## src/rtl/shared_bus_arbiter.sv

```systemverilog
// Round-robin owner arbitration for a shared tri-state bus, with capture of the
// owner's data word and detection of strobes from requesters that hold no grant.
module shared_bus_arbiter #(
   parameter int N        = 4,
   parameter int W        = 8,
   parameter int MAX_HOLD = 16
) (
   input  logic                 clk,
   input  logic                 rst_n,
   input  logic [N-1:0]         req,
   input  logic [N-1:0]         done,
   input  logic [N-1:0]         strobe,
   input  logic [W-1:0]         bus_data,
   output logic [N-1:0]         gnt,
   output logic [$clog2(N)-1:0] owner_id,
   output logic                 busy,
   output logic [W-1:0]         rx_data,
   output logic                 rx_valid,
   output logic                 timeout,
   output logic                 err_contention,
   output logic [1:0]           state_dbg
);

   // Handshake: req is a level held until served; gnt[i] is requester i's
   // driver enable; the owner ends its tenure with a one-cycle done pulse, and
   // strobe marks bus_data valid only while the strobing requester holds gnt.

   localparam int IW = $clog2(N);
   localparam int CW = IW + 1;
   localparam logic [7:0] HOLD_MAX = 8'(MAX_HOLD);

   typedef enum logic [1:0] {
      IDLE  = 2'd0,
      GRANT = 2'd1,
      TURN  = 2'd2
   } state_t;

   state_t          state_q, state_d;
   logic [IW-1:0]   ptr_q, ptr_d;
   logic [7:0]      cnt_q, cnt_d;
   logic [N-1:0]    gnt_d;
   logic [IW-1:0]   owner_d;
   logic            busy_d;
   logic            timeout_d;
   logic [IW-1:0]   winner;
   logic [CW-1:0]   cand;
   logic            found;
   logic            own_done;
   logic            hold_full;
   logic            release_now;

   assign own_done    = done[owner_id];
   assign hold_full   = (cnt_q == HOLD_MAX);
   assign release_now = own_done || hold_full;
   assign state_dbg   = state_q;

   // First requesting index at or above the RR pointer, wrapping past N-1.
   always_comb begin
      winner = '0;
      found  = 1'b0;
      cand   = '0;
      for (int i = 0; i < N; i++) begin
         cand = {1'b0, ptr_q} + CW'(i);
         if (cand >= CW'(N)) cand = cand - CW'(N);
         if (!found && req[cand[IW-1:0]]) begin
            winner = cand[IW-1:0];
            found  = 1'b1;
         end
      end
   end

   // State register plus every registered output.
   always_ff @(posedge clk or negedge rst_n) begin
      if (!rst_n) begin
         state_q        <= IDLE;
         ptr_q          <= '0;
         cnt_q          <= '0;
         gnt            <= '0;
         owner_id       <= '0;
         busy           <= 1'b0;
         timeout        <= 1'b0;
         rx_data        <= '0;
         rx_valid       <= 1'b0;
         err_contention <= 1'b0;
      end else begin
         state_q  <= state_d;
         ptr_q    <= ptr_d;
         cnt_q    <= cnt_d;
         gnt      <= gnt_d;
         owner_id <= owner_d;
         busy     <= busy_d;
         timeout  <= timeout_d;
         rx_valid <= (state_q == GRANT) && strobe[owner_id];
         if ((state_q == GRANT) && strobe[owner_id]) rx_data <= bus_data;
         if (|(strobe & ~gnt)) err_contention <= 1'b1;
      end
   end

   // Next-state logic.
   always_comb begin
      state_d = state_q;
      case (state_q)
         IDLE:    if (|req) state_d = GRANT;
         GRANT:   if (release_now) state_d = TURN;
         TURN:    state_d = IDLE;
         default: state_d = IDLE;
      endcase
   end

   // Next values of grant, owner, pointer, hold counter and timeout.
   always_comb begin
      gnt_d     = gnt;
      owner_d   = owner_id;
      ptr_d     = ptr_q;
      cnt_d     = cnt_q;
      timeout_d = 1'b0;
      busy_d    = (state_d == GRANT);
      case (state_q)
         IDLE: begin
            if (found) begin
               gnt_d         = '0;
               gnt_d[winner] = 1'b1;
               owner_d       = winner;
               cnt_d         = 8'd1;
            end
         end
         GRANT: begin
            if (release_now) begin
               gnt_d     = '0;
               owner_d   = '0;
               cnt_d     = '0;
               timeout_d = !own_done;
               if (owner_id == IW'(N - 1)) ptr_d = '0;
               else                        ptr_d = owner_id + 1'b1;
            end else if (!hold_full) begin
               cnt_d = cnt_q + 8'd1;
            end
         end
         TURN: begin
            gnt_d = '0;
         end
         default: begin
            gnt_d   = '0;
            owner_d = '0;
         end
      endcase
   end

endmodule
```

## config.mk

```make
export PLATFORM = asap7
export DESIGN_NAME = shared_bus_arbiter
export DESIGN_NICKNAME = d
export VERILOG_FILES = /design/src/rtl/shared_bus_arbiter.sv
export SDC_FILE = /design/constraint.sdc
export NUM_CORES = 1
export LEC_CHECK = 0
export BUFFER_PORTS_ARGS = -buffer_cell BUFx2_ASAP7_75t_R
export CAP_MARGIN = 20
export CORE_MARGIN = 1.5
export CORE_UTILIZATION = 54
export CORNER = WC
export DETAILED_ROUTE_END_ITERATION = 10
export PLACE_DENSITY_LB_ADDON = 0.12
export SLEW_MARGIN = 20
export SYNTH_ARGS = -nofsm -noshare
export SYNTH_HDL_FRONTEND = slang
export SYNTH_SLANG_ARGS = --single-unit
```

## constraint.sdc

```tcl
# times in ps, capacitances in fF
create_clock -name clk -period 580 [get_ports clk]
set_input_delay 87 -clock clk [delete_from_list [all_inputs] [get_ports clk]]
set_output_delay 87 -clock clk [all_outputs]
set_load 10 [all_outputs]
```

* Word level (Yosys, flattened, before mapping) *
Index checks and enable logic that the tools add are counted.

storage, ports and cells
  bits in registers = 30
  input port bits = 22
  output and inout port bits = 20
  word-level logic and storage cells = 101

operators by class
  $add $sub $neg = 9
  magnitude comparators = 11
  equal/unequal tests = 8
  muxes and demuxes = 42
  bitwise operators = 3
  reduce and logical (&&, ||, !) cells = 18

operators by type and width
  operator               count
  $mux W2                13
  $mux W8                3
  $lt A2 B3 Y1 const B   6
  $pmux W8 S2            1
  $mux W1                13
  $bmux W1 S2            6
  $ge A3 B3 Y1 const B   3
  $add A8 B1 Y8 const B  1
  $eq A8 B5 Y1 const B   1
  $mux W4                2
  $pmux W4 S2            1
  $reduce_or A4 Y1       2
  $sub A2 B1 Y2 const B  4
  $add A2 B2 Y3 const B  2
  $pmux W2 S3            1
  $reduce_and A3 Y1      2
  $logic_and A1 B1 Y1    5
  $and A4 B4 Y4          1
  $eq A2 B1 Y1 const B   2
  $eq A2 B2 Y1 const B   2
  $logic_not A1 Y1       4
  $ne A2 B2 Y1 const B   2
  $not A4 Y4             1
  $pmux W2 S2            1
  other kinds (11)       12

* Logic depth before layout (Yosys ltp) *
Gate-level depths: netlist (run 1).

  depth in word-level cells = 20
  mapped depth = 8
  mapped depth without buffers = 5

* Worst setup path before layout (run 1) *
Ideal clock, no wire load.

  kind = register to register
  start point = reg state_q[0], in the netlist state_dbg[0]
  end point = reg cnt_q[6]
  setup time = 10.6 ps
  arrival = 457.9 ps
  required time = 569.4 ps
  setup slack = 111.5 ps
  stages on the path, launching flop included = 8
  buffers on the path = 2
  period minus slack after synthesis = 468.5 ps
  cells stage by stage = DFFASRHQNx1 -> INVx1 -> AND2x2 -> OA211x2 -> BUFx6f -> OR2x6 -> OA211x2 -> BUFx6f

on the way
  longest elaborated chain between the ends = 3
  elaborated cells on any way between the ends = 7
  those cells by class = eq/ne (3); mux (1); reduce/logical (3)

RTL lines
  what                                                  line  source
  from (decl)                                           38    state_t state_q, state_d;
  from (signal assigned)                                86    state_q <= state_d;
  $eq A2 B1 Y1 or $logic_not A2 Y1 (tied branches)      118   case (state_q)
  $ne A3 B3 Y1 (no line), or another cell as far along  n/a
  $reduce_and A3 Y1 (no line)                           n/a
  to (signal assigned)                                  88    cnt_q <= cnt_d;
  to (decl)                                             40    logic [7:0] cnt_q, cnt_d;

Several ways; a longest one is shown, not always the timed one.
A chain may end at the register's enable or synchronous reset.

* Worst setup path after layout (run 1) *
  start point = reg owner_id[1]
  end point = reg rx_data[3]

on the way
  longest elaborated chain between the ends = 3

RTL lines
  what                           line  source
  from (decl)                    15    output logic [$clog2(N)-1:0] owner_id,
  from (signal assigned)         90    owner_id <= owner_d;
  $bmux W1 S2                    94    if ((state_q == GRANT) && strobe[owner_id]) rx_data <= bus_data;
  $mux W1 (not written as such)  94
  $logic_and A1 B1 Y1            94
  to (signal assigned)           94
  to (decl)                      17    output logic [W-1:0] rx_data,

No other way between the ends. The select of a mux whose other input is x is not followed.

==> results of run 1 <==
==> per-layer routing <==
| layer | wire length, µm | track usage |
|---|---|---|
| M7 | 0 | 0 |
| M2 | 165 | 0.139 |
| M5 | 28 | 0.0270 |
| M6 | 0 | 0 |
| M4 | 51 | 0.0246 |
| M3 | 201 | 0.116 |
==> path summary, 6_finish.rpt <==
kind | depth (start not counted) | slack [ps] | to
setup reg to reg | 5 | 155 | rx_data[3]
max in group asynchronous | 1 | 493 | ptr_q[0]
hold reg to reg | 1 | 104 | ptr_q[0]
hold / removal | 2 | 36 | rx_data[4]
setup / recovery | 5 | 155 | rx_data[3]
min in group asynchronous | 1 | 39 | rx_data[4]
==> metrics by stage <==
step | cells | setup WS (ps)
floorplan | 199 | 112
global placement | 273 | 173
detailed placement | 273 | 165
CTS | 281 | 154
global route | 281 | 133
finish | 281 | 155
==> layout by cell type (no fill, tap or decap) <==
cell	netlist	layout
BUFx8	0	1
OR2x6	1	1
OAI21x1	4	4
OR2x2	2	2
OA21x2	4	4
AO22x1	2	2
OA211x2	6	6
AO21x1	17	17
OR4x1	2	2
XOR2x2	1	1
NOR2x1	4	4
INVx2	2	2
AOI211x1	1	1
AND2x2	14	14
INVx1	31	31
BUFx2	10	47
NAND2x1	12	12
OR5x1	3	3
AOI22x1	2	2
TIEHIx1	1	29
AO32x1	6	6
AND3x1	6	6
OR3x1	7	7
INVx3	0	1
AO222x2	1	1
DFFASRHQNx1	29	29
==> power by group through the flow <==
| stage | clock network (mW) | logic (mW) | registers (mW) |
|---|---|---|---|
| finish | 0.0285 | 0.161 | 0.0792 |
| detailed placement | 0 | 0.161 | 0.0805 |
| CTS | 0.0288 | 0.161 | 0.0792 |
| global route | 0.0307 | 0.167 | 0.0803 |
| floorplan | 0 | 0.147 | 0.0762 |
| global placement | 0 | 0.159 | 0.0800 |
==> cell type report <==
type                    instances  area [µm²]
repair buffers                 41        2.99
clock buffers                   7       0.612
fillers                       216        12.0
well taps                      46        1.34
multi-input cells              95        9.49
inverters                      33        1.47
flip-flops and latches         29        11.0
clock inverters                 1      0.0729
tie cells                      29        1.27
==> critical path, cell delays in order, from the launching register on <==
cell,delay [ps]
DFFASRHQNx1,146
NAND2x1,25
OA211x2,56
OR3x1,79
INVx2,49
AO21x1,39
==> kinds of logic (layout without fill, tap and decap cells) <==
kind of cell,after synthesis,after routing,share of synthesized area
compound gates,43,43,0.202
xor+xnor,1,1,0.00693
buf+inv,46,82,0.113
flops,29,29,0.475
other cells,1,29,0.00189
simple gates,51,51,0.202
==> sequential cells by signal, summed over array words and instances, names as in the netlist <==
register        count
cnt_q               8
err_contention      1
gnt                 4
owner_id            2
ptr_q               2
rx_data             8
rx_valid            1
state_dbg           2
timeout             1
==> impl_metrics.csv, run 1 <==
group,metric,value,unit
run_status,outcome,"finished clean",
clock_tree,cts.path.max_buffers,2,
synth,ys_ff_latch,29,
power,p_total,0.269,mW
critical_path,worstPathArrival,470,ps
sta,rsz0062_at_grt,"no",
synth,synthArstFlopShare,1.00,
routing,drc,0,
power,switchingPower,0.131,mW
sta,layout_min_cycle_time,425,ps
routing,drt-vias-per-instance,6.10,
sta,fmax,2.35,GHz
power,p_leak,253,nW
place,gp_congestion,0.515,
clock_tree,cts_resized,0,
synth,synthFlopType,"DFFASRHQNx1",
worst_hold_path,min_from,"bus_data[4]",
power,power.share.switching,0.489,
critical_path,critPathLaunch,"owner_id[1]",
global_route,grt_pass1_wl,714,µm
synth,synthTopCellsByArea,"DFFASRHQNx1 48%, AO21x1 6.4%, INVx1 5.9%",
job,cap_violations,0,
clock_tree,clk_latency,74,ps
power,comb_power_share,0.599,
floorplanning,pin_count,42,
critical_path,required,625,ps
global_route,grt_max_degree,30,
clock_tree,cts_tree,"built",
synth,netlist_top_cells_count,"31 x INVx1, 29 x DFFASRHQNx1, 17 x AO21x1, 14 x AND2x2, 12 x NAND2x1",
floorplanning,die-area,91.1,µm²
clock_tree,clock-sinks,29,
synth,synth_top_area_frac,0.475,
floorplanning,fp-row-count,23,
power,seq_power_share,0.295,
sta,timing.final.crit_share,0.733,
power,peakVddDrop,3.25,mV
global_route,grt_pass1_vias,1566,
floorplanning,dieHeight,9.55,µm
cells_and_area,design_area,28.2,µm²
floorplanning,core_area,40.2,µm²
critical_path,critPathCaptureType,"flop",
synth,synth_area,23.1,µm²
routing,ant_nets,0,
place,dpl_cell_area,27.6,µm²
sta,setup_tns,0,ps
routing,wl,447,µm
critical_path,crit_fanout,10,
floorplanning,start_util,0.575,
synth,synth_most_common_cell,"INVx1",
cells_and_area,drive_above_1_share,0.340,
clock_tree,root_buffer,"BUFx2",
routing,drt_iter0_drc,50,
synth,synthCells,171,
global_route,overflow,0,
sta,hold_viol,0,
routing,num_vias,1715,
cells_and_area,final_nets,256,
synth,synthDistinctLibCells,26,
sta,fin_skew,7.53,ps
sta,report.final.slew_viol_count,0,
power,p_per_area,9510,nW/µm²
critical_path,critical_path_class,"reg -> reg",
power,p_int,0.137,mW
global_route,grtUsageTotal,0.0623,
sta,setup_violations,0,
synth,yosys_warnings,1,
floorplanning,die_w,9.55,µm
clock_tree,h-tree-depth,2,
routing,wire_per_inst,1.59,µm
clock_tree,cts_buffers,5,
cells_and_area,post-route-util,0.702,
power,clkPwrFrac,0.106,
clock_tree,postCtsSetupBuffers,0,
sta,slew_headroom,0.412,
place,io_buffers,41,
worst_hold_path,hold_class,"in -> reg",
sta,whs,36.1,ps
synth,ys_seq_area_frac,0.475,
clock_tree,postCtsHoldBufs,0,
routing,drt_pass1_iterations,2,
synth,yosys.area.top_type,"DFFASRHQNx1",
clock_tree,clk_pin_slew,44,ps
cells_and_area,area_growth,22.1,%
cells_and_area,antenna_cells,0,
synth,avgSynthCellArea,0.135,µm²
sta,tightest_slew,188,ps
critical_path,start_kind,"flop",
place,dp.final_hpwl,360,µm
critical_path,worstReg2RegStart,"owner_id[1]",
Note: power is estimated with default switching activity, not from simulation.
==> run 2: changes to the inputs <==
Settings changed: ABC_AREA set to 1, CORE_UTILIZATION 54 to 55.
Clock period 580 ps to 410 ps, I/O delays scaled along.
==> run 2 against run 1 <==
Net effect:
- the flow now finishes with violations (negative setup slack)
- flip-flop and latch count unchanged
- utilization up 5.4 points
- cell count up 24%
- area after synthesis up 18%
- global-route usage up 0.12 points
- synthesized cell count up 18%
- via count up 15%
- first-iteration DRC count down 90%
- wire length up 8.5%
- clock skew down 0.51 ps
- critical endpoint is now gnt[0]
==> impl_metrics.csv, run 2 <==
group,metric,value,unit
run_status,outcome,"finished, violations left",
run_status,violations,"negative setup slack",
global_route,overflow,0,
cells_and_area,drive_above_1_share,0.405,
sta,setup_violations,10,
power,p_int,0.240,mW
routing,drt_iter0_drc,5,
cells_and_area,layout_common_cells,"62 x BUFx2, 35 x INVx1, 29 x DFFASRHQNx1, 29 x TIEHIx1, 18 x OAI21x1",
cells_and_area,final_nets,320,
sta,hold_viol,0,
synth,ys_seq_area_frac,0.403,
routing,wl_m4,44,µm
clock_tree,clk_pin_slew,47,ps
critical_path,crit_fanout,5,
critical_path,worstReg2RegStart,"ptr_q[0]",
place,gp_congestion,0.519,
routing,wl_m2,197,µm
clock_tree,cts_tree,"built",
sta,layout_min_cycle_time,424,ps
global_route,grt_pass1_vias,1909,
critical_path,critPathCaptureType,"flop",
synth,yosys_warnings,1,
routing,drt_pass1_iterations,2,
floorplanning,pin_count,42,
synth,avgSynthCellArea,0.136,µm²
synth,synthFlopType,"DFFASRHQNx1",
global_route,grt_max_degree,30,
floorplanning,die_w,10.0,µm
place,dp_cells,334,
critical_path,critPathSlowestCell,"DFFASRHQNx1",
synth,synth_comb_area_leader,"simple AND/OR/NAND/NOR gates",
global_route,grtUsageTotal,0.0635,
synth,ys_ff_latch,29,
power,comb_power_share,0.701,
critical_path,required,454,ps
routing,wl_m3,228,µm
clock_tree,clock-sinks,29,
sta,fmax,2.36,GHz
sta,layout_setup_ws,-13.7,ps
cells_and_area,area_growth,31.1,%
synth,netlist_top_cells_count,"37 x INVx1, 29 x DFFASRHQNx1, 18 x AO21x1, 18 x OAI21x1, 15 x NAND2x1",
synth,synthDistinctLibCells,30,
critical_path,max_stage_delay,108,ps
power,switchingPower,0.257,mW
critical_path,start_kind,"flop",
power,p_per_area,13900,nW/µm²
floorplanning,core_area,47.4,µm²
synth,yosys.area.top_type,"DFFASRHQNx1",
place,dp.final_hpwl,395,µm
job,cap_violations,0,
sta,timing.final.crit_share,1.03,
routing,ant_nets,0,
critical_path,r2r_end,"gnt[0]",
sta,whs,10.0,ps
floorplanning,dieHeight,10.0,µm
synth,yosys.area_share.simple,0.248,
sta,slew_headroom,0.400,
sta,setup_tns,-64.4,ps
clock_tree,clk_latency,75,ps
synth,synth_most_common_cell,"INVx1",
synth,synthArstFlopShare,1.00,
power,clkPwrFrac,0.101,
routing,wl,485,µm
clock_tree,cts.path.max_buffers,2,
synth,synthCells,201,
clock_tree,root_buffer,"BUFx2",
synth,synth-compound-area-share,0.210,
floorplanning,fp-row-count,25,
clock_tree,h-tree-depth,2,
cells_and_area,largestRegisters,"cnt_q: 8 flops, rx_data: 8 flops, gnt: 4 flops",
routing,wire_per_inst,1.39,µm
critical_path,critical_path_class,"reg -> reg",
power,p_leak,362,nW
floorplanning,start_util,0.576,
clock_tree,cts_buffers,5,
global_route,grt_pass1_wl,837,µm
critical_path,rr_worst_depth,9,
cells_and_area,multi_input_area,13.8,µm²
synth,synth_top_area_frac,0.403,
power,peakVddDrop,3.34,mV
routing,drt-vias-per-instance,5.63,
critical_path,worstPathArrival,468,ps
power,seq_power_share,0.198,
cells_and_area,filler_cell_count,265,
critical_path,cp_cell_sequence,"BUFx3 > XNOR2x1 > INVx3 > NOR2x2 > OAI21x1 > NOR2x1 > NOR2x1 > NAND3x1 > OAI21x1",
sta,report.final.slew_viol_count,0,
cells_and_area,final_cells,349,
critical_path,r2r_setup_slack,-14,ps
sta,rsz0062_at_grt,"yes",
cells_and_area,register_area,11.0,µm²
synth,synthTopCellsByArea,"DFFASRHQNx1 40%, OAI21x1 7.7%, INVx1 5.9%",
place,io_buffers,41,
clock_tree,postCtsHoldBufs,0,
routing,num_vias,1964,
floorplanning,die-area,101,µm²
cells_and_area,antenna_cells,0,
cells_and_area,final_common_cell,"BUFx2",
worst_hold_path,hold_class,"in -> async",
routing,drc,0,
synth,synthAdderAreaFrac,0,
power,power.share.switching,0.517,
synth,synth_xor_xnor_area_share,0.0358,
synth,synth_area,27.3,µm²
sta,tightest_slew,192,ps
sta,fin_skew,7.02,ps
-- run 2: changes by cell type after synthesis, sizes merged, moves of 4 or more --
cell,change
AND2,-5
AO32,-6
AOI21,+4
BUF,-8
INV,+11
NAND2,+7
NOR2,+18
OA211,-6
OAI21,+14
OR3,-7
XOR2,+4
-- run 2: through the flow --
| step | setup WS (ps) | utilization | cell area, µm² | power (mW) |
|---|---|---|---|---|
| finish | -13.7 | 0.755 | 35.8 | 0.497 |
| CTS | -14.2 | 0.751 | 35.6 | 0.496 |
| floorplan | -1.56 | - | 28.6 | 0.379 |
| global placement | -9.66 | 0.717 | 34.0 | 0.429 |
| detailed placement | -13.5 | 0.717 | 34.0 | 0.432 |
| global route | -28.8 | 0.755 | 35.8 | 0.517 |
-- run 2: layer usage --
layer | share of wire | up-vias | track usage
M3 | 0.47 | 85 | 0.125
M5 | 0.031 | 0 | 0.0193
M4 | 0.091 | 18 | 0.0231
M7 | 0 | - | 0
M2 | 0.41 | 1069 | 0.142
M1 | - | 792 | -
M6 | 0 | 0 | 0
-- run 2: layout make-up --
| type | count | area share |
|---|---|---|
| clock buffers | 7 | 0.0216 |
| multi-input cells | 122 | 0.386 |
| inverters | 44 | 0.0615 |
| clock inverters | 1 | 0.00244 |
| repair buffers | 67 | 0.145 |
| flip-flops and latches | 29 | 0.307 |
| tie cells | 29 | 0.0354 |
| well taps | 50 | 0.0407 |
-- run 2: logic make-up after synthesis --
family / count (synthesis)
AOI/OAI and AO/OA: 52
xor gates and xnor gates: 6
buffers and inverters: 49
DFF: 29
other: 1
and+or+nand+nor: 64
-- run 2: worst max-delay path, delay by kind of cell (launching register included) --
kind                   cells  cell delay, ps
flip-flops                 1             108
AND/OR/NAND/NOR            4             101
buffers and inverters      2              75
AO/OA/AOI/OAI              2              53
XOR/XNOR                   1              53
-- run 2: worst max-delay path by stage --
stage | startpoint | to | slack, ps | depth (start not counted)
after detailed placement | ptr_q[0] | gnt[2] | -13 | 10
after CTS | ptr_q[0] | gnt[0] | -14 | 9
final | ptr_q[0] | gnt[0] | -14 | 9
after global placement | ptr_q[0] | gnt[3] | -10 | 10
after global routing | ptr_q[0] | gnt[0] | -29 | 9
after floorplan | owner_id[1] | owner_id[0] | -2 | 8
-- run 2: timing repair --
| action | CTS | global route |
|---|---|---|
| hold endpoints to repair | 0 | 0 |
| pin swaps | 11 | 11 |
| resized for setup | 8 | 6 |
| setup buffers | 5 | 1 |
| setup endpoints to repair | 11 | 14 |
| gates cloned | 1 | 0 |
-- run 2: power groups by stage --
stage | Sequential (mW) | Combinational (mW) | Clock [mW]
after floorplan | 0.101 | 0.278 | 0
final | 0.0986 | 0.348 | 0.0503
after CTS | 0.0988 | 0.346 | 0.0511
after detailed placement | 0.100 | 0.331 | 0
after global placement | 0.100 | 0.329 | 0
after global routing | 0.0999 | 0.364 | 0.0533
==> run 3: changes to the inputs <==
Clock period 410 ps to 395 ps, I/O delays scaled along.
==> run 3 against run 2 <==
Net effect:
- non-clock buffer count grew 2
- via count grew 1.0%
- register-to-register slack lost 18 ps
- utilization is essentially flat
- setup slack lost 18 ps
- final area is essentially flat
- first-iteration DRC count grew to 4.0 times the previous value
- cell count grew 0.86%
- sequential power is essentially flat
- global-route usage is essentially flat
- the run still ends with negative setup slack unresolved
- sequential share of layout area is essentially flat
==> impl_metrics.csv, run 3 (same netlist as run 2, synthesis figures left out) <==
group,metric,value,unit
global_route,grt_pass1_wl,844,µm
run_status,violations,"negative setup slack",
routing,drt-vias-per-instance,5.64,
worst_hold_path,hold_class,"in -> async",
routing,wl_m2,211,µm
clock_tree,root_buffer,"BUFx2",
routing,drt_pass1_iterations,2,
sta,layout_setup_ws,-32.0,ps
sta,report.final.slew_viol_count,0,
place,preCtsSetupSlack,-30.0,ps
cells_and_area,final_nets,323,
sta,fin_skew,7.69,ps
cells_and_area,layout_common_cells,"63 x BUFx2, 36 x INVx1, 29 x DFFASRHQNx1, 29 x TIEHIx1, 18 x OAI21x1",
sta,slew_headroom,0.400,
job,cap_violations,0,
routing,wl_m4,40,µm
critical_path,crit_fanout,5,
sta,timing.final.crit_share,1.08,
critical_path,r2r_setup_slack,-32,ps
power,peakVddDrop,3.39,mV
sta,layout_min_cycle_time,427,ps
routing,wire_per_inst,1.41,µm
sta,hold_viol,0,
floorplanning,die_w,10.0,µm
critical_path,critPathLaunch,"ptr_q[0]",
routing,wl,496,µm
routing,dr.max_layer_used,"M5",
sta,rsz0062_at_grt,"yes",
routing,drc,0,
critical_path,worstPathArrival,470,ps
sta,setup_violations,13,
sta,fmax,2.34,GHz
critical_path,worstReg2RegStart,"ptr_q[0]",
cells_and_area,post-route-util,0.756,
clock_tree,cts_tree,"built",
global_route,overflow,0,
cells_and_area,antenna_cells,0,
clock_tree,cts_buffers,5,
critical_path,required,438,ps
clock_tree,clk_latency,74,ps
critical_path,crit_end,"gnt[0]",
floorplanning,die-area,101,µm²
critical_path,critPathCaptureType,"flop",
cells_and_area,filler_cell_count,266,
floorplanning,fp-row-count,25,
sta,tightest_slew,192,ps
global_route,grt_max_degree,30,
floorplanning,pin_count,42,
global_route,grt_pass1_vias,1919,
cells_and_area,final_common_cell,"BUFx2",
power,p_total,0.517,mW
power,p_per_area,14400,nW/µm²
sta,setup_tns,-274,ps
routing,drt_iter0_drc,20,
routing,ant_nets,0,
clock_tree,postCtsHoldBufs,0,
floorplanning,start_util,0.576,
critical_path,critical_path_class,"reg -> reg",
global_route,grtUsageTotal,0.0637,
cells_and_area,largestRegisters,"cnt_q: 8 flops, rx_data: 8 flops, gnt: 4 flops",
critical_path,rr_worst_depth,9,
critical_path,r2r_end,"gnt[0]",
critical_path,start_kind,"flop",
power,p_leak,364,nW
cells_and_area,area_growth,31.2,%
run_status,outcome,"finished, violations left",
clock_tree,h-tree-depth,2,
clock_tree,cts.path.max_buffers,2,
place,io_buffers,41,
cells_and_area,drive_above_1_share,0.394,
routing,num_vias,1984,
routing,wl_m3,227,µm
place,dp.final_hpwl,400,µm
clock_tree,clk_pin_slew,48,ps
floorplanning,core_area,47.4,µm²
place,gp_congestion,0.513,
floorplanning,dieHeight,10.0,µm
clock_tree,clock-sinks,29,
run 3: final cells by class:
cell class,count,area [µm²],share of cell area
timing repair buffer,69,5.37,0.150
tie,29,1.27,0.0354
inverter,44,2.19,0.0611
clock inverter,1,0.0875,0.00244
multi-input combinational,123,13.7,0.382
tap,50,1.46,0.0407
clock buffer,7,0.773,0.0216
sequential,29,11.0,0.307
run 3: power breakdown:
part | internal [mW] | total (mW) | leakage, nW | switching [mW]
clock network | 0.0277 | 0.0525 | 14.6 | 0.0248
logic | 0.133 | 0.362 | 287 | 0.229
registers | 0.0895 | 0.102 | 62.2 | 0.0121
total | 0.250 | 0.517 | 364 | 0.266
run 3: worst max-delay path: stages, from the launching register on:
cell,delay (ps)
DFFASRHQNx1,109
BUFx3,51
XNOR2x1,51
INVx3,25
NOR2x2,22
OAI21x1,32
NOR2x1,25
NOR2x1,30
NAND3x1,27
OAI21x1,23
run 3: how the worst min path moves through the flow:
stage	to	slack, ps	cells past startpoint
6_report	rx_data[7]	8	1
5_1_grt	rx_data[7]	9	1
4_1_cts	rx_data[7]	9	1
3_5_place_dp	rx_data[7]	102	2
3_3_place_gp	rx_data[1]	102	2
2_1_floorplan	cnt_q[0]	31	0
run 3: repair_timing:
item	CTS	global route
gates cloned	2	0
endpoints found under the setup margin	19	15
pin swaps	4	2
setup buffers	3	1
gates resized for setup	5	3
run 3: metal layers:
metal / vias to the layer above / global-route usage
M7: - / 0
M6: 0 / 0
M5: 0 / 0.0172
M4: 17 / 0.0166
M3: 99 / 0.124
M2: 1069 / 0.151
M1: 799 / -
run 3: stage by stage:
stage / cell area [µm²] / cells / hold WS, ps
floorplan: 28.6 / 229 / 31.0
global placement: 34.2 / 338 / 102
detailed placement: 34.2 / 338 / 102
CTS: 35.6 / 351 / 9.37
global route: 35.8 / 352 / 8.98
finish: 35.8 / 352 / 7.82
